$ cat src/rtl/icdf_rr_scheduler.sv
// ----------------------------------------------------------------------------
// icdf_rr_scheduler
//   Lets N_REQ Sobol-dimension requesters share one in-order inverse-CDF
//   pipeline. A round-robin arbiter loads one u per cycle into a registered
//   issue stage. A tag FIFO remembers which requester owns each in-flight
//   sample, so every returning z is steered back to its owner. An in-flight
//   counter caps outstanding samples at MAX_INFLIGHT, which is also the tag
//   FIFO depth, so the FIFO can never overflow.
//
// Ports
//   clk, rst       clock, synchronous active-high reset
//   req_valid/ready/u   per-requester sample request (ready is one-hot or zero)
//   icdf_valid/ready/u  issue stage towards the pipeline input
//   icdf_z_valid/ready/z pipeline output
//   rsp_valid/ready     per-requester result handshake (valid one-hot or zero)
//   rsp_z          result data, shared by all requesters
//   inflight       samples granted and not yet retired
//   err            sticky: pipeline produced a result with no tag outstanding
// ----------------------------------------------------------------------------
package fpga_cfg_pkg;
  parameter int FP_WIDTH = 32;
endpackage

module icdf_rr_scheduler #(
  parameter int N_REQ        = 4,
  parameter int WIDTH        = fpga_cfg_pkg::FP_WIDTH,
  parameter int MAX_INFLIGHT = 16,
  parameter int ID_W         = $clog2(N_REQ),
  parameter int CNT_W        = $clog2(MAX_INFLIGHT + 1)
) (
  input  logic                   clk,
  input  logic                   rst,
  input  logic [N_REQ-1:0]       req_valid,
  output logic [N_REQ-1:0]       req_ready,
  input  logic [N_REQ*WIDTH-1:0] req_u,
  output logic                   icdf_valid,
  input  logic                   icdf_ready,
  output logic [WIDTH-1:0]       icdf_u,
  input  logic                   icdf_z_valid,
  output logic                   icdf_z_ready,
  input  logic [WIDTH-1:0]       icdf_z,
  output logic [N_REQ-1:0]       rsp_valid,
  input  logic [N_REQ-1:0]       rsp_ready,
  output logic [WIDTH-1:0]       rsp_z,
  output logic [CNT_W-1:0]       inflight,
  output logic                   err
);

  localparam int PTR_W = (MAX_INFLIGHT > 1) ? $clog2(MAX_INFLIGHT) : 1;

  logic [ID_W-1:0]  rr_ptr;
  logic [ID_W-1:0]  tag_mem [MAX_INFLIGHT];
  logic [PTR_W-1:0] wr_ptr;
  logic [PTR_W-1:0] rd_ptr;

  logic             grant_found;
  logic [ID_W-1:0]  grant_idx;
  logic             can_load;
  logic             fire;
  logic             tags_ne;
  logic [ID_W-1:0]  head_tag;
  logic             retire;
  int               scan;

  function automatic logic [PTR_W-1:0] ptr_inc(input logic [PTR_W-1:0] p);
    return (p == PTR_W'(MAX_INFLIGHT - 1)) ? '0 : p + 1'b1;
  endfunction

  // Search upward from the round-robin pointer, wrapping at N_REQ.
  always_comb begin
    grant_found = 1'b0;
    grant_idx   = '0;
    scan        = 0;
    for (int i = 0; i < N_REQ; i++) begin
      scan = int'(rr_ptr) + i;
      if (scan >= N_REQ) scan = scan - N_REQ;
      if (!grant_found && req_valid[scan]) begin
        grant_found = 1'b1;
        grant_idx   = ID_W'(scan);
      end
    end
  end

  // Registered count only: a retire in this cycle does not free a slot
  // until the next cycle.
  assign can_load = (!icdf_valid || icdf_ready) && (inflight < CNT_W'(MAX_INFLIGHT));
  assign fire     = can_load && grant_found;

  always_comb begin
    req_ready = '0;
    if (fire) req_ready[grant_idx] = 1'b1;
  end

  // The FIFO holds exactly one tag per in-flight sample, so the count
  // doubles as the not-empty flag.
  assign tags_ne  = (inflight != '0);
  assign head_tag = tag_mem[rd_ptr];

  always_comb begin
    rsp_valid = '0;
    if (icdf_z_valid && tags_ne) rsp_valid[head_tag] = 1'b1;
  end

  assign icdf_z_ready = tags_ne && rsp_ready[head_tag];
  assign rsp_z        = icdf_z;
  assign retire       = icdf_z_valid && icdf_z_ready;

  always_ff @(posedge clk) begin
    if (fire) tag_mem[wr_ptr] <= grant_idx;
  end

  always_ff @(posedge clk) begin
    if (rst) begin
      icdf_valid <= 1'b0;
      icdf_u     <= '0;
      rr_ptr     <= '0;
      wr_ptr     <= '0;
      rd_ptr     <= '0;
      inflight   <= '0;
      err        <= 1'b0;
    end else begin
      if (fire) begin
        icdf_u     <= req_u[int'(grant_idx)*WIDTH +: WIDTH];
        icdf_valid <= 1'b1;
        wr_ptr     <= ptr_inc(wr_ptr);
        rr_ptr     <= (grant_idx == ID_W'(N_REQ - 1)) ? '0 : grant_idx + 1'b1;
      end else if (icdf_ready) begin
        icdf_valid <= 1'b0;
      end

      if (retire) rd_ptr <= ptr_inc(rd_ptr);

      case ({fire, retire})
        2'b10:   inflight <= inflight + 1'b1;
        2'b01:   inflight <= inflight - 1'b1;
        default: inflight <= inflight;
      endcase

      if (icdf_z_valid && !tags_ne) err <= 1'b1;
    end
  end

endmodule

$ cat config.mk
export PLATFORM = ihp-sg13g2
export DESIGN_NAME = icdf_rr_scheduler
export DESIGN_NICKNAME = d
export VERILOG_FILES = /design/src/rtl/icdf_rr_scheduler.sv
export SDC_FILE = /design/constraint.sdc
export NUM_CORES = 1
export LEC_CHECK = 0
export BUFFER_PORTS_ARGS = -buffer_cell sg13g2_buf_2
export CAP_MARGIN = 20
export CORE_MARGIN = 18
export CORE_UTILIZATION = 30
export DETAILED_ROUTE_END_ITERATION = 16
export SETUP_SLACK_MARGIN = 0.05
export SYNTH_ARGS = -nofsm -noshare
export SYNTH_HDL_FRONTEND = slang
export SYNTH_SLANG_ARGS = --single-unit
$ cat constraint.sdc
create_clock -name clk -period 2.6 [get_ports clk]
set_clock_uncertainty 0.1 [all_clocks]
set_input_delay 0 -clock clk [delete_from_list [all_inputs] [get_ports clk]]
set_output_delay 0 -clock clk [all_outputs]
set_load 0.05 [all_outputs]
$ cat ihp-sg13g2_excerpts/config.mk
# From ihp-sg13g2/config.mk (excerpt)
# A value set with ?= is a default, which the design's own settings replace.
export DONT_USE_CELLS += \
sg13g2_lgcp_1 \
sg13g2_sighold \
sg13g2_slgcp_1 \
sg13g2_dfrbp_2
export CORE_MARGIN ?= 17.5
export PLACE_DENSITY ?= 0.65
export MIN_ROUTING_LAYER    ?= Metal2
export MAX_ROUTING_LAYER    ?= Metal5
$ cat ihp-sg13g2_excerpts/tech.lef
# From ihp-sg13g2/lef/sg13g2_tech.lef (excerpt)
LAYER Metal1
  TYPE ROUTING ;
  DIRECTION HORIZONTAL ;
  PITCH 0.42 ;
  WIDTH 0.16 ;
END Metal1
LAYER Metal2
  TYPE ROUTING ;
  DIRECTION VERTICAL ;
  PITCH 0.48 ;
  WIDTH 0.20 ;
END Metal2
LAYER Metal3
  TYPE ROUTING ;
  DIRECTION HORIZONTAL ;
  PITCH 0.42 ;
  WIDTH 0.20 ;
END Metal3
LAYER Metal4
  TYPE ROUTING ;
  DIRECTION VERTICAL ;
  PITCH 0.48 ;
  WIDTH 0.20 ;
END Metal4
LAYER Metal5
  TYPE ROUTING ;
  DIRECTION HORIZONTAL ;
  PITCH 0.42 ;
  WIDTH 0.20 ;
END Metal5
# From ihp-sg13g2/lef/sg13g2_stdcell.lef (excerpt)
SITE CoreSite
  CLASS CORE ;
  SIZE 0.48 BY 3.78 ;
END CoreSite
$ cat ihp-sg13g2_excerpts/setRC.tcl
# From ihp-sg13g2/setRC.tcl (excerpt)
# Resistance in kohm and capacitance in pF, per um of wire. Final timing uses extracted values instead.
set_layer_rc -layer Metal2 -resistance 2.53519E-03 -capacitance 1.69121E-04
set_layer_rc -layer Metal3 -resistance 1.54329E-03 -capacitance 1.82832E-04
set_layer_rc -layer Metal4 -resistance 6.31424E-04 -capacitance 1.66454E-04
set_layer_rc -layer Metal5 -resistance 6.84051E-04 -capacitance 8.57431E-05
set_wire_rc -signal -resistance 2.07259E-03 -capacitance 1.73072E-04
set_wire_rc -clock -resistance 2.48603E-03 -capacitance 1.44812E-04
$ cat ihp-sg13g2_excerpts/cells.lib
/* Excerpt of the cell library that the flow read, with its values unchanged. It holds, for a
   selection of cell families, the type with the most total area after synthesis of run 1. It also
   covers part of the worst setup path after layout of run 1. Some of that path's arcs have their
   delay table, with only the index points near the path's slews and loads. Of an arc's conditions,
   only those that set its delay on the path are kept. The other tables are samples, cut to their
   first index points. Everything else is left out. */
/* ihp-sg13g2/lib/sg13g2_stdcell_typ_1p20V_25C.lib */
library (sg13g2_stdcell_typ_1p20V_25C) {
  delay_model : table_lookup;
  capacitive_load_unit (1,pf);
  leakage_power_unit : "1pW";
  time_unit : "1ns";
  voltage_unit : "1V";
  nom_temperature : 25;
  nom_voltage : 1.2;
  operating_conditions (sg13g2_stdcell_typ_1p20V_25C) {
    process : 1;
    temperature : 25;
    voltage : 1.2;
  }
  power_lut_template (POWER_7x7ds1) {
    variable_1 : input_transition_time;
    variable_2 : total_output_net_capacitance;
  }
  lu_table_template (TIMING_DELAY_7x7ds1) {
    variable_1 : input_net_transition;
    variable_2 : total_output_net_capacitance;
  }
  power_lut_template (passive_POWER_7x1ds1) {
    variable_1 : input_transition_time;
  }
  cell (sg13g2_a21oi_1) {
    area : 9.072;
    pin (Y) {
      direction : "output";
      function : "!((A1*A2)+B1)";
      timing () {
        related_pin : "A2";
        timing_sense : negative_unate;
        timing_type : combinational;
        cell_rise (TIMING_DELAY_7x7ds1) {
          index_1 ("0.0186, 0.0966");
          index_2 ("0.001, 0.0234");
          values ( \
            "0.0549455, 0.186451", \
            "0.0831245, 0.219637" \
          );
        }
      }
    }
    pin (A1) {
      direction : "input";
      capacitance : 0.00301392;
    }
    pin (A2) {
      direction : "input";
      capacitance : 0.00304949;
    }
    pin (B1) {
      direction : "input";
      capacitance : 0.00287829;
    }
  }
  cell (sg13g2_buf_1) {
    area : 7.2576;
    cell_leakage_power : 110.317;
    pin (X) {
      direction : "output";
      function : "A";
    }
    pin (A) {
      direction : "input";
      capacitance : 0.00226339;
    }
  }
  cell (sg13g2_dfrbpq_1) {
    area : 48.9888;
    cell_leakage_power : 510.516;
    pin (Q) {
      direction : "output";
      function : "IQ";
      timing () {
        related_pin : "CLK";
        timing_sense : non_unate;
        timing_type : rising_edge;
        cell_rise (TIMING_DELAY_7x7ds1) {
          index_1 ("0.0186, 0.0966");
          index_2 ("0.039, 0.0648, 0.108");
          values ( \
            "0.264872, 0.336742, 0.456284", \
            "0.303134, 0.374646, 0.494267" \
          );
        }
      }
    }
    pin (CLK) {
      direction : "input";
      capacitance : 0.00276968;
      internal_power () {
        rise_power (passive_POWER_7x1ds1) {
          index_1 ("0.0186, 0.0966");
          values ( \
            "0.0110468, 0.0106605" \
          );
        }
      }
    }
    pin (D) {
      direction : "input";
      capacitance : 0.00141962;
    }
    pin (RESET_B) {
      direction : "input";
      capacitance : 0.00508666;
    }
    ff (IQ,IQN) {
      clear : "RESET_B'";
      clocked_on : "CLK";
      next_state : "D";
    }
  }
  cell (sg13g2_dlygate4sd3_1) {
    area : 16.3296;
    pin (X) {
      direction : "output";
      function : "A";
      timing () {
        related_pin : "A";
        timing_sense : positive_unate;
        timing_type : combinational;
        cell_rise (TIMING_DELAY_7x7ds1) {
          index_1 ("0.0186, 0.0966");
          index_2 ("0.001, 0.0234, 0.039");
          values ( \
            "0.345051, 0.422955, 0.467798", \
            "0.385669, 0.463611, 0.508373" \
          );
        }
      }
    }
    pin (A) {
      direction : "input";
      capacitance : 0.00150175;
    }
  }
  cell (sg13g2_mux2_2) {
    area : 19.9584;
    pin (X) {
      direction : "output";
      function : "(!S*A0)+(S*A1)";
      timing () {
        related_pin : "S";
        timing_sense : positive_unate;
        timing_type : combinational;
        when : "(!A0 * A1)";
        cell_fall (TIMING_DELAY_7x7ds1) {
          index_1 ("0.0186, 0.0966, 0.174");
          index_2 ("0.001, 0.0468");
          values ( \
            "0.129359, 0.208098", \
            "0.16078, 0.239513", \
            "0.184982, 0.264767" \
          );
        }
      }
      timing () {
        related_pin : "S";
        timing_sense : negative_unate;
        timing_type : combinational;
        when : "(A0 * !A1)";
        cell_fall (TIMING_DELAY_7x7ds1) {
          index_1 ("0.0186, 0.0966, 0.174");
          index_2 ("0.001, 0.0468");
          values ( \
            "0.15996, 0.238554", \
            "0.193317, 0.272163", \
            "0.214624, 0.293276" \
          );
        }
      }
    }
    pin (A0) {
      direction : "input";
      capacitance : 0.00277208;
    }
    pin (A1) {
      direction : "input";
      capacitance : 0.00287527;
    }
    pin (S) {
      direction : "input";
      capacitance : 0.00504218;
    }
  }
  cell (sg13g2_mux4_1) {
    area : 38.1024;
    cell_leakage_power : 464.975;
    pin (X) {
      direction : "output";
      function : "(A0*(!S0*!S1))+(A1*(S0*!S1))+(A2*(!S0*S1))+(A3*(S0*S1))";
      timing () {
        related_pin : "A3";
        timing_sense : positive_unate;
        timing_type : combinational;
        cell_fall (TIMING_DELAY_7x7ds1) {
          index_1 ("0.0186, 0.0966");
          index_2 ("0.001, 0.0234");
          values ( \
            "0.171646, 0.252591", \
            "0.202228, 0.283032" \
          );
        }
      }
      internal_power () {
        related_pin : "S1";
        rise_power (POWER_7x7ds1) {
          index_1 ("0.0186, 0.0966, 0.174");
          index_2 ("0.001, 0.0234, 0.039");
          values ( \
            "0.00743647, 0.00773567, 0.00778137", \
            "0.00772987, 0.00809227, 0.00811607", \
            "0.00800182, 0.00827592, 0.00834792" \
          );
        }
      }
    }
    pin (A0) {
      direction : "input";
      capacitance : 0.0027824;
    }
    pin (A1) {
      direction : "input";
      capacitance : 0.00275974;
    }
    pin (A2) {
      direction : "input";
      capacitance : 0.00278105;
    }
    pin (A3) {
      direction : "input";
      capacitance : 0.00284281;
    }
    pin (S0) {
      direction : "input";
      capacitance : 0.00824878;
    }
    pin (S1) {
      direction : "input";
      capacitance : 0.00501805;
    }
  }
  cell (sg13g2_nand2_1) {
    area : 7.2576;
    cell_leakage_power : 81.2456;
    pin (Y) {
      direction : "output";
      function : "!(A*B)";
    }
    pin (A) {
      direction : "input";
      capacitance : 0.00288593;
    }
    pin (B) {
      direction : "input";
      capacitance : 0.00297812;
    }
  }
  cell (sg13g2_nand3_1) {
    area : 9.072;
    pin (Y) {
      direction : "output";
      function : "!(A*B*C)";
      timing () {
        related_pin : "B";
        timing_sense : negative_unate;
        timing_type : combinational;
        cell_fall (TIMING_DELAY_7x7ds1) {
          index_1 ("0.0186, 0.0966");
          index_2 ("0.001, 0.0234");
          values ( \
            "0.0533148, 0.188643", \
            "0.0793009, 0.223065" \
          );
        }
      }
    }
    pin (A) {
      direction : "input";
      capacitance : 0.00287977;
    }
    pin (B) {
      direction : "input";
      capacitance : 0.00300949;
    }
    pin (C) {
      direction : "input";
      capacitance : 0.00297917;
    }
  }
  cell (sg13g2_or4_2) {
    area : 16.3296;
    pin (X) {
      direction : "output";
      function : "(A+B+C+D)";
      timing () {
        related_pin : "D";
        timing_sense : positive_unate;
        timing_type : combinational;
        cell_fall (TIMING_DELAY_7x7ds1) {
          index_1 ("0.0186, 0.0966");
          index_2 ("0.001, 0.0468");
          values ( \
            "0.18682, 0.292203", \
            "0.212708, 0.317836" \
          );
        }
      }
    }
    pin (A) {
      direction : "input";
      capacitance : 0.00256792;
    }
    pin (B) {
      direction : "input";
      capacitance : 0.00249513;
    }
    pin (C) {
      direction : "input";
      capacitance : 0.0024635;
    }
    pin (D) {
      direction : "input";
      capacitance : 0.00237806;
    }
  }
}
Cells and area after synthesis of run 1, for the excerpt's cell types
{"cell": "dfrbpq_1", "n": 85, "area_um2": 4164.0}
{"cell": "mux4_1", "n": 39, "area_um2": 1486.0}
{"cell": "nand2_1", "n": 111, "area_um2": 805.6}
{"cell": "buf_1", "n": 57, "area_um2": 413.7}
{"cell": "a21oi_1", "n": 41, "area_um2": 372.0}
{"cell": "mux2_2", "n": 7, "area_um2": 139.7}
{"cell": "nand3_1", "n": 8, "area_um2": 72.6}
{"cell": "or4_2", "n": 1, "area_um2": 16.3}
{"cell": "other types (21)", "n": 142, "area_um2": 1580.3}
{"cell": "all cells", "n": 491, "area_um2": 9050.2}

Worst setup path after layout of run 1, arc by arc
Extracted parasitics: loads include the wires, and delays are computed at the effective capacitance, not at the whole load.
{"block": "layout_path_start", "path_type": "register to register", "launch_clk_at_ns": 0.2940}
{"cell": "dfrbpq_1", "pins": "CLK to Q", "edges": "rise to rise", "input_wire_delay_ns": 0.0000, "input_slew_ns": 0.0284, "load_cap_pF": 0.0410, "cell_delay_ns": 0.2750}
{"cell": "buf_1", "pins": "A to X", "edges": "rise to rise", "input_wire_delay_ns": 0.0006, "input_slew_ns": 0.1712, "load_cap_pF": 0.0374, "cell_delay_ns": 0.2088}
{"cell": "mux2_2", "pins": "S to X", "edges": "rise to fall", "input_wire_delay_ns": 0.0003, "input_slew_ns": 0.1579, "load_cap_pF": 0.0036, "cell_delay_ns": 0.2147}
{"cell": "mux4_1", "pins": "A3 to X", "edges": "fall to fall", "input_wire_delay_ns": 0.0000, "input_slew_ns": 0.0377, "load_cap_pF": 0.0158, "cell_delay_ns": 0.2323}
{"cell": "mux2_2", "pins": "S to X", "edges": "fall to fall", "input_wire_delay_ns": 0.0002, "input_slew_ns": 0.0793, "load_cap_pF": 0.0046, "cell_delay_ns": 0.1600}
{"cell": "or4_2", "pins": "D to X", "edges": "fall to fall", "input_wire_delay_ns": 0.0000, "input_slew_ns": 0.0390, "load_cap_pF": 0.0114, "cell_delay_ns": 0.2175}
{"cell": "nand4_1", "pins": "A to Y", "edges": "fall to rise", "input_wire_delay_ns": 0.0000, "input_slew_ns": 0.0645, "load_cap_pF": 0.0049, "cell_delay_ns": 0.0549}
{"cell": "buf_2", "pins": "A to X", "edges": "rise to rise", "input_wire_delay_ns": 0.0000, "input_slew_ns": 0.0691, "load_cap_pF": 0.0225, "cell_delay_ns": 0.1134}
{"cell": "buf_2", "pins": "A to X", "edges": "rise to rise", "input_wire_delay_ns": 0.0005, "input_slew_ns": 0.0568, "load_cap_pF": 0.0411, "cell_delay_ns": 0.1359}
{"cell": "nand3_1", "pins": "B to Y", "edges": "rise to fall", "input_wire_delay_ns": 0.0004, "input_slew_ns": 0.0927, "load_cap_pF": 0.0045, "cell_delay_ns": 0.1003}
{"cell": "a21oi_1", "pins": "A2 to Y", "edges": "fall to rise", "input_wire_delay_ns": 0.0000, "input_slew_ns": 0.0708, "load_cap_pF": 0.0020, "cell_delay_ns": 0.0798}
{"cell": "dlygate4sd3_1", "pins": "A to X", "edges": "rise to rise", "input_wire_delay_ns": 0.0000, "input_slew_ns": 0.0499, "load_cap_pF": 0.0020, "cell_delay_ns": 0.3648}
{"block": "layout_path_end", "t_arrival_ns": 2.4534, "t_required_ns": 2.6782, "slack_ns": 0.2247}

==> reports/qor.yml, run 1 <==
timing:
  layout_worst_path_cycle_share: 0.914
  fmax_mhz: 421
  timing.slew.headroom: 0.749
  unrepaired_setup_endpoints_after_global_routing: "false"
  hold_viol: 0
  final_critical_path_setup_slack_ns: 0.225
  worst_pin_slew_ns: 0.630
  period_needed_ns: 2.38
  fin_setup_tns_ns: 0
  timing_max_transition_violations_final: 0
  fanout_violations: 1
  final-setup-viol-count: 0
  holdWs_ns: 0.0852
run_status:
  violations: "max-fanout violations"
  run_status: "finished with violations"
setup_path:
  path_delay_family: "buffers and inverters"
  slowest_delay_ns: 0.36
  critical-path-slowest-cell: "sg13g2_dlygate4sd3_1"
  worstSetupPathType: "reg -> reg"
  crit_path_cell_trace: "buf_1 -> mux2_2 -> mux4_1 -> mux2_2 -> or4_2 -> nand4_1 -> buf_2 -> buf_2 -> nand3_1 -> a21oi_1 -> dlygate4sd3_1"
  critPathBufInv: 4
  critPathArrivalTime_ns: 2.45
  critical_path.endpoint_type: "flip-flop"
  cp.required_ns: 2.68
  largest_fanout_on_the_critical_path: 7
  start_kind: "flip-flop"
layout:
  commonest_cells_after_routing_fill_and_taps_aside: "sg13g2_buf_2 (193), sg13g2_nand2_1 (111), sg13g2_dlygate4sd3_1 (101)"
  final_core_utilization: 0.461
  finish.net_count: 1029
  num-fill-cells: 1708
  layout-drive-gt1-share: 0.260
  layout.cells.most_common: "sg13g2_buf_2"
  synthToLayoutAreaGrowth_pct: 50.1
  antenna_cells_inserted: 0
routing:
  sum_of_routed_wire_segments_on_metal2_mm: 12.8
  dr_total_vias: 4560
  detail_route.drc_violations: 0
  wl_metal3_mm: 10.7
  drt-initial-drc-count: 185
  drtAntennaViolNets: 0
  route.metal4.wl_um: 330
  wl_per_cell_um: 27.5
  route.detailed.vias_per_inst: 5.27
  wl_mm: 23.8
  drt_first_pass_iters: 4
power_and_ir_drop:
  power.density_cell_area_mw_per_mm2: 355
  switching_share: 0.239
  cellLeakagePower_nw: 1100
  vdd_drop_max_v: 0.00320
  clock_power_share: 0.281
  switchingPower_mw: 1.15
  comb_power_share: 0.279
  intPower_mw: 3.67
  power.sequential.fraction: 0.440
synthesis:
  postSynthCellCount: 491
  yosys_warnings: 1
  syn_area_mm2: 0.00905
  synth_seq_cells: 85
  syn_avg_cell_area_um2: 18.4
  yosys.cell_types.count: 29
  seq_area_frac_synth: 0.460
floorplan:
  design.die.area_mm2: 0.0440
  die_w_um: 210
  fp.coreArea_mm2: 0.0295
  initial_core_util: 0.307
  num_tap_cells: 0
  placement_rows: 45
  count_of_pins_on_the_block_boundary: 252
  die_height_um: 210
global_route:
  grt_start_max_net_pins: 17
  grt_util_all_layers: 0.0722
  gr-total-overflow: 0
  grt_pass1_wl_mm: 35.8
  via_count_of_the_first_global_routing_pass: 4875
  antenna_found_initial: 0
place:
  gpl.final_weighted_congestion: 0.618
  portBuffers: 187
  pre_cts_slack_ns: 0.327
  detailedPlacementHpwl_mm: 17.2
clock_tree:
  tritoncts: "built"
  cts.reportedPaths.clkPinSlew_ns: 0.03
  clk_latency_ns: 0.29
  cts_made_buffers: 17
  htree_num_levels: 4
  max-clock-path-buffers: 2
  root_buffer: "sg13g2_buf_8"
  cts_num_sinks: 85
job:
  cap_violations: 0
worst_hold_path:
  hold_path_class: "in -> reg"
[repair_timing]
| item | in CTS | in global routing |
|---|---|---|
| hold buffers | 101 | 0 |
| endpoints found under the setup margin | 0 | 1 |
| setup buffers | 0 | 3 |
| hold endpoints to repair | 76 | 0 |
| gates resized for setup | 0 | 1 |
[final cells by class]
type | instances | area (µm²) | share of cell area
tie | 85 | 617 | 0.0454
sequential | 85 | 4160 | 0.306
timing repair buffer | 330 | 3730 | 0.274
clock buffer | 17 | 749 | 0.0552
clock inverter | 11 | 59.9 | 0.00441
multi-input combinational | 329 | 4220 | 0.311
inverter | 9 | 49.0 | 0.00361
[through the flow]
stage | total power [mW] | cells | instance area [µm²]
floorplan | 2.99 | 575 | 9660
global placement | 3.24 | 734 | 11100
detailed placement | 3.25 | 734 | 11100
CTS | 4.84 | 863 | 13600
global route | 5.02 | 866 | 13600
finish | 4.82 | 866 | 13600
[registers in the layout, indices dropped and copies added, names as in the netlist, named ones only]
name / cells
rr_ptr: 2
inflight: 5
icdf_valid: 1
err: 1
wr_ptr: 4
rd_ptr: 4
icdf_u: 32
tag_mem: 32
[synth_stat cells]
cell type	n	share of area
sg13g2_and2_1	5	0.0050
sg13g2_mux4_1	39	0.16
sg13g2_nor4_1	2	0.0024
sg13g2_nand2b_1	5	0.0050
sg13g2_tiehi	1	0.00080
sg13g2_nor2b_1	12	0.012
sg13g2_buf_16	1	0.0050
sg13g2_a22oi_1	1	0.0012
sg13g2_a21o_1	2	0.0028
sg13g2_or3_2	3	0.0048
sg13g2_a21oi_1	41	0.041
sg13g2_and3_1	3	0.0042
sg13g2_mux2_2	7	0.015
sg13g2_dfrbpq_1	85	0.46
sg13g2_xnor2_1	7	0.011
sg13g2_or4_2	1	0.0018
sg13g2_buf_4	2	0.0032
sg13g2_nand3b_1	1	0.0014
sg13g2_buf_1	57	0.046
sg13g2_buf_8	4	0.010
sg13g2_buf_2	3	0.0030
sg13g2_nand3_1	8	0.0080
sg13g2_nor3_1	10	0.010
sg13g2_mux2_1	19	0.038
sg13g2_nand4_1	3	0.0036
sg13g2_inv_1	9	0.0054
sg13g2_o21ai_1	28	0.028
sg13g2_nand2_1	111	0.089
sg13g2_nor2_1	21	0.017
[worst min-delay path: stages]
cell and delay, ns:
sg13g2_buf_2 0.07, sg13g2_nor2_1 0.10, sg13g2_nand2b_1 0.19, sg13g2_o21ai_1 0.09
[path summary, 6_finish.rpt]
check	slack, ns	depth (start not counted)	from	end
worst min-delay path	0.09	4	req_valid[3]	tag_mem[12][0]
worst max-delay path	0.22	11	flip-flop	inflight[4]
worst max register to register	0.22	11	flip-flop	inflight[4]
worst min register to register	0.19	2	tag_mem[8][1]	tag_mem[8][1]
[routing by layer]
| layer | up-vias | share of wire | global-route usage |
|---|---|---|---|
| Metal4 | 0 | 0.014 | 0 |
| Metal2 | 2050 | 0.54 | 0.178 |
| Metal3 | 68 | 0.45 | 0.117 |
| Metal5 | - | 0 | 0 |
| Metal1 | 2442 | - | - |
[power groups by stage]
stage	combinational (mW)	sequential, mW	clock [mW]
floorplan	0.752	2.24	0
global placement	1.10	2.14	0
detailed placement	1.11	2.14	0
CTS	1.34	2.12	1.38
global route	1.44	2.14	1.43
finish	1.34	2.12	1.36
[kinds of logic (layout without fill, tap and decap cells)]
kind of cell,Yosys count,in the layout,synth area share
and+or+nand+nor,185,185,0.164
AOI/OAI and AO/OA,72,72,0.0732
xor gates and xnor gates,7,7,0.0112
other,1,85,0.000802
buffers and inverters,76,367,0.0728
DFF,85,85,0.460
muxes,65,65,0.218
Power figures use the tool's default switching activity.
==> run 2, diff against run 1 <==
==> constraint.sdc (replaced) <==
create_clock -name clk -period 2.8 [get_ports clk]
set_clock_uncertainty 0.1 [all_clocks]
set_input_delay 0.7 -clock clk [delete_from_list [all_inputs] [get_ports clk]]
set_output_delay 0.7 -clock clk [all_outputs]
set_load 0.05 [all_outputs]
==> run 2 against run 1 <==
Net effect:
- the flow still finishes with violations (max-fanout violations)
- global-route usage shrank 0.87 points
- combinational power shrank 24%
- hold slack gained 0.096 ns
- critical path depth shrank 4
- die area is the same
- flip-flop and latch count is the same
==> reports/qor.yml, run 2 (synthesized netlist as in run 1, its figures left out) <==
run_status:
  run_status: "finished with violations"  # unchanged
  violations: "max-fanout violations"  # unchanged
clock_tree:
  cts.reportedPaths.clkPinSlew_ns: 0.03  # about the same
  max-clock-path-buffers: 2  # unchanged
  cts_made_buffers: 17  # unchanged
  number_of_instances_resized_during_post_cts_repair: 0  # unchanged
  root_buffer: "sg13g2_buf_8"  # unchanged
  cts.hold.buffers_added: 0  # was 101
  htree_num_levels: 4  # unchanged
  cts_num_sinks: 85  # unchanged
  cts_setup_buffers: 0  # unchanged
  clk_latency_ns: 0.29  # about the same
  tritoncts: "built"  # unchanged
layout:
  antenna_cells_inserted: 0  # unchanged
  top_regs: "icdf_u (32), tag_mem (32), inflight (5)"  # unchanged
  num-fill-cells: 1841  # was 1,708
  commonest_cells_after_routing_fill_and_taps_aside: "sg13g2_buf_2 (192), sg13g2_nand2_1 (111), sg13g2_tiehi (85)"  # was sg13g2_buf_2 (193), sg13g2_nand2_1 (111), sg13g2_dlygate4sd3_1 (101)
  finish.net_count: 930  # was 1,029
  layout-drive-gt1-share: 0.289  # was 0.260
  synthToLayoutAreaGrowth_pct: 31.4  # was 50.1%
  layout.cells.most_common: "sg13g2_buf_2"  # unchanged
timing:
  timing.slew.headroom: 0.863  # was 0.749
  fmax_mhz: 386
  unrepaired_setup_endpoints_after_global_routing: "false"  # unchanged
  fin_setup_tns_ns: 0  # unchanged
  fanout_violations: 1  # unchanged
  period_needed_ns: 2.59
  final-setup-viol-count: 0  # unchanged
  worst_pin_slew_ns: 0.345  # was 0.630 ns
  hold_viol: 0  # unchanged
  timing_max_transition_violations_final: 0  # unchanged
  layout_worst_path_cycle_share: 0.925
power_and_ir_drop:
  vdd_drop_max_v: 0.00563  # was 0.00320 V
  p_total_mw: 4.24  # was 4.82 mW
  power.density_cell_area_mw_per_mm2: 357  # was 355 mW/mm²
  cellLeakagePower_nw: 1170  # was 1100 nW
place:
  gpl.final_weighted_congestion: 0.605  # was 0.618
  detailedPlacementHpwl_mm: 17.4  # was 17.2 mm
  portBuffers: 187  # unchanged
setup_path:
  worstSetupPathType: "reg -> out"  # was reg -> reg
  cp.required_ns: 2.00  # was 2.68 ns
  reg2reg_setup_slack_ns: 0.74  # was 0.22 ns
  critical_path.endpoint_type: "output pin"  # was flip-flop
  worstReg2RegEnd: "inflight[1]"  # was inflight[4]
  largest_fanout_on_the_critical_path: 7  # unchanged
  start_kind: "flip-flop"  # unchanged
  critPathArrivalTime_ns: 1.79  # was 2.45 ns
  worst-r2r-cell-count: 9  # was 11
floorplan:
  die_height_um: 210  # unchanged
  initial_core_util: 0.307  # unchanged
  num_tap_cells: 0  # unchanged
  design.die.area_mm2: 0.0440  # unchanged
  count_of_pins_on_the_block_boundary: 252  # unchanged
  placement_rows: 45  # unchanged
  fp.coreArea_mm2: 0.0295  # unchanged
  die_w_um: 210  # unchanged
routing:
  route.metal4.wl_um: 235  # was 330 µm
  wl_metal3_mm: 10.1  # was 10.7 mm
  drt-initial-drc-count: 177  # was 185
  sum_of_routed_wire_segments_on_metal2_mm: 10.5  # was 12.8 mm
  route.detailed.vias_per_inst: 5.45  # was 5.27
  detail_route.drc_violations: 0  # unchanged
  wl_mm: 20.9  # was 23.8 mm
  wl_per_cell_um: 27.2  # was 27.5 µm
  drtAntennaViolNets: 0  # unchanged
  dr_total_vias: 4179  # was 4,560
  drt_first_pass_iters: 4  # unchanged
worst_hold_path:
  hold_path_class: "reg -> reg"  # was in -> reg
  timing.hold.worst_path_depth: 2  # was 4
  holdCritStartpoint: "tag_mem[4][1]"  # was req_valid[3]
  worst_hold_path.endpoint: "tag_mem[4][1]"  # was tag_mem[12][0]
global_route:
  gr-total-overflow: 0  # unchanged
  via_count_of_the_first_global_routing_pass: 4597  # was 4,875
  grt_start_max_net_pins: 17  # unchanged
  antenna_found_initial: 0  # unchanged
  grt_util_all_layers: 0.0635  # was 0.0722
  grt_pass1_wl_mm: 31.8  # was 35.8 mm
job:
  cap_violations: 0  # unchanged
[run 2: changes by cell type in the layout (fill, tap and decap cells not counted), sizes merged]
cell	previous run	this run
dlygate4sd3	101	0
buf	246	248
[run 2: cell type report]
cell class	instances	area [µm²]	area share
clock inverter	11	59.9	0.00503
inverter	9	49.0	0.00412
sequential	85	4170	0.350
tie	85	617	0.0519
multi-input combinational	329	4220	0.355
clock buffer	17	749	0.0630
timing repair buffer	231	2030	0.171
[run 2: metal layers]
metal / track usage / part of all wire
Metal2: 0.148 / 0.50
Metal3: 0.109 / 0.49
Metal4: 0.00100 / 0.011
Metal5: 0 / 0
[run 2: metrics by stage]
stage          setup slack [ns]  hold WS (ns)  cells  instance area, µm²   util
3_3_place_gp              0.296         0.172    739               11100  0.376
3_5_place_dp              0.285         0.176    739               11100  0.376
2_1_floorplan            0.0792         0.162    575                9660      -
5_1_grt                  0.0879         0.199    767               11900  0.404
6_report                  0.209         0.181    767               11900  0.404
4_1_cts                  0.0815         0.183    767               11900  0.403
[run 2: critical path, cell delays in order, from the launching register on]
cell             delay [ns]
sg13g2_dfrbpq_2        0.25
sg13g2_buf_2           0.16
sg13g2_mux2_2          0.20
sg13g2_mux4_1          0.26
sg13g2_mux2_1          0.16
sg13g2_nand4_1         0.19
sg13g2_and3_1          0.14
sg13g2_buf_2           0.13
[run 2: worst max path at each step]
stage | slack [ns] | from | to
after floorplan | 0.08 | req_valid[0] | req_ready[0]
after global placement | 0.30 | req_valid[0] | req_ready[0]
after detailed placement | 0.29 | req_valid[0] | req_ready[0]
after CTS | 0.08 | flip-flop | icdf_z_ready
after global routing | 0.09 | flip-flop | icdf_z_ready
final | 0.21 | flip-flop | icdf_z_ready
[run 2: report_power, final]
part	total [mW]	switching, mW	internal, mW
logic	1.02	0.530	0.487
clock network	1.26	0.392	0.866
registers	1.97	0.0819	1.88
==> run 3, diff against run 2 <==
Settings changed: CAP_MARGIN 20 to default.
Clock period 2.8 ns to 2.75 ns, I/O delays scaled along.
==> run 3 against run 2 <==
Net effect:
- the run still ends with max-fanout violations unresolved
- via count down 1.9%
- clock power about the same
- critical endpoint unchanged
- final cell count unchanged
- critical path type unchanged
- critical path depth unchanged
==> reports/qor.yml, run 3 (synthesized netlist as in run 1, its figures left out) <==
run_status:
  run_status: "finished with violations"  # unchanged
  violations: "max-fanout violations"  # unchanged
place:
  gpl.final_weighted_congestion: 0.609  # was 0.605
  portBuffers: 187  # unchanged
  placed_cells: 739  # unchanged
  detailedPlacementHpwl_mm: 17.3  # was 17.4 mm
routing:
  wl_per_cell_um: 26.9  # was 27.2 µm
  drtAntennaViolNets: 0  # unchanged
  drt_first_pass_iters: 4  # unchanged
  route.metal4.wl_um: 201  # was 235 µm
  wl_metal3_mm: 9.97  # was 10.1 mm
  sum_of_routed_wire_segments_on_metal2_mm: 10.5  # about the same
  route.detailed.vias_per_inst: 5.35  # was 5.45
  wl_mm: 20.6  # was 20.9 mm
  detail_route.drc_violations: 0  # unchanged
  dr_total_vias: 4101  # was 4,179
  drt-initial-drc-count: 192  # was 177
global_route:
  grt_util_all_layers: 0.0631  # was 0.0635
  via_count_of_the_first_global_routing_pass: 4566  # was 4,597
  gr-total-overflow: 0  # unchanged
  grt_start_max_net_pins: 17  # unchanged
  grt_pass1_wl_mm: 31.4  # was 31.8 mm
  antenna_found_initial: 0  # unchanged
clock_tree:
  cts.reportedPaths.clkPinSlew_ns: 0.03  # about the same
  max-clock-path-buffers: 2  # unchanged
  htree_num_levels: 4  # unchanged
  tritoncts: "built"  # unchanged
  cts_made_buffers: 17  # unchanged
  cts.hold.buffers_added: 0  # unchanged
  root_buffer: "sg13g2_buf_8"  # unchanged
  clk_latency_ns: 0.30  # was 0.29 ns
  cts_num_sinks: 85  # unchanged
floorplan:
  num_tap_cells: 0  # unchanged
  initial_core_util: 0.307  # unchanged
  count_of_pins_on_the_block_boundary: 252  # unchanged
  fp.coreArea_mm2: 0.0295  # unchanged
  die_w_um: 210  # unchanged
  die_height_um: 210  # unchanged
  placement_rows: 45  # unchanged
  design.die.area_mm2: 0.0440  # unchanged
timing:
  worst_pin_slew_ns: 0.379  # was 0.345 ns
  fin_setup_tns_ns: 0  # unchanged
  layout_worst_path_cycle_share: 0.928
  fmax_mhz: 392
  final-setup-viol-count: 0  # unchanged
  unrepaired_setup_endpoints_after_global_routing: "false"  # unchanged
  timing.slew.headroom: 0.849  # was 0.863
  fanout_violations: 1  # unchanged
  hold_viol: 0  # unchanged
  period_needed_ns: 2.55
  timing_max_transition_violations_final: 0  # unchanged
worst_hold_path:
  holdCritStartpoint: "tag_mem[2][1]"  # was tag_mem[4][1]
  timing.hold.worst_path_depth: 2  # unchanged
  hold_path_class: "reg -> reg"  # unchanged
setup_path:
  critical-path-slowest-cell: "sg13g2_mux4_1"  # unchanged
  cp_endpoint: "icdf_z_ready"  # unchanged
  critical_path_cell_count: 7  # unchanged
  critPathArrivalTime_ns: 1.76  # was 1.79 ns
  path_delay_family: "multiplexers"  # unchanged
  critical_path.endpoint_type: "output pin"  # unchanged
  crit_path_cell_trace: "buf_4 -> mux2_2 -> mux4_1 -> mux2_1 -> nand4_1 -> and3_1 -> buf_2"  # was buf_2 -> mux2_2 -> mux4_1 -> mux2_1 -> nand4_1 -> and3_1 -> buf_2
  start_kind: "flip-flop"  # unchanged
  worstSetupPathType: "reg -> out"  # unchanged
  worst-r2r-cell-count: 9  # unchanged
  reg2reg_setup_slack_ns: 0.62  # was 0.74 ns
  largest_fanout_on_the_critical_path: 7  # unchanged
  cp.required_ns: 1.96  # was 2.00 ns
  slowest_delay_ns: 0.26  # about the same
  critPathBufInv: 2  # unchanged
  worstReg2RegEnd: "inflight[1]"  # unchanged
power_and_ir_drop:
  p_total_mw: 4.33  # was 4.24 mW
  cellLeakagePower_nw: 1170  # about the same
  switchingPower_mw: 1.03  # was 1.00 mW
  intPower_mw: 3.29  # was 3.24 mW
  power.density_cell_area_mw_per_mm2: 364  # was 357 mW/mm²
  comb_power_share: 0.239  # was 0.240
  clock_power_share: 0.298  # was 0.297
  switching_share: 0.239  # was 0.237
  power.sequential.fraction: 0.463  # about the same
  vdd_drop_max_v: 0.00334  # was 0.00563 V
layout:
  layout-drive-gt1-share: 0.291  # was 0.289
  commonest_cells_after_routing_fill_and_taps_aside: "sg13g2_buf_2 (192), sg13g2_nand2_1 (111), sg13g2_tiehi (85)"  # unchanged
  top_regs: "icdf_u (32), tag_mem (32), inflight (5)"  # unchanged
  antenna_cells_inserted: 0  # unchanged
  synthToLayoutAreaGrowth_pct: 31.4  # about the same
  layoutNonFillerInstCount: 767  # unchanged
  final_core_utilization: 0.404  # about the same
  layout.cells.most_common: "sg13g2_buf_2"  # unchanged
  finish.net_count: 930  # unchanged
  num-fill-cells: 1832  # was 1,841
job:
  cap_violations: 0  # unchanged
## run 3: how the worst min path moves through the flow
stage / end / slack [ns]
floorplan: tag_mem[12][0] / 0.16
detailed placement: tag_mem[2][1] / 0.18
global placement: tag_mem[0][1] / 0.17
finish: tag_mem[2][1] / 0.18
CTS: tag_mem[2][1] / 0.18
global route: tag_mem[8][1] / 0.19
## run 3: worst min-delay path: cells and delay by family, from the launching register on
| family | cells | cell delay (ns) |
|---|---|---|
| flip-flops | 1 | 0.17 |
| AND/OR/NAND/NOR | 1 | 0.04 |
| AO/OA/AOI/OAI | 1 | 0.04 |
## run 3: power by group through the flow
stage	registers, mW	logic (mW)	clock network [mW]
detailed placement	2.02	1.04	0
CTS	2.01	1.04	1.31
global route	2.02	1.12	1.36
floorplan	2.12	0.711	0
global placement	2.02	1.04	0
finish	2.00	1.04	1.29
## run 3: area by class of cell
class | count | area (µm²) | area share
Multi-Input combinational cell | 329 | 4220 | 0.355
Clock buffer | 17 | 749 | 0.0630
Tie cell | 85 | 617 | 0.0519
Sequential cell | 85 | 4170 | 0.350
Clock inverter | 11 | 59.9 | 0.00503
Timing Repair Buffer | 231 | 2030 | 0.171
Inverter | 9 | 49.0 | 0.00412
## run 3: metrics by stage
stage / instance area (µm²) / hold slack (ns) / setup slack [ns]
6_report: 11900 / 0.180 / 0.199
3_5_place_dp: 11100 / 0.176 / 0.285
3_3_place_gp: 11100 / 0.172 / 0.296
2_1_floorplan: 9660 / 0.162 / 0.0542
4_1_cts: 11900 / 0.184 / 0.0789
5_1_grt: 11900 / 0.190 / 0.0913
## run 3: timing repair
action / in CTS / in global routing
resized for setup: 0 / 3
setup endpoints to repair: 0 / 1
setup buffers: 0 / 0
## run 3: routing by layer
layer   track usage  part of all wire
Metal4     0.000300            0.0097
Metal5            0                 0
Metal2        0.144              0.51
Metal3        0.111              0.48
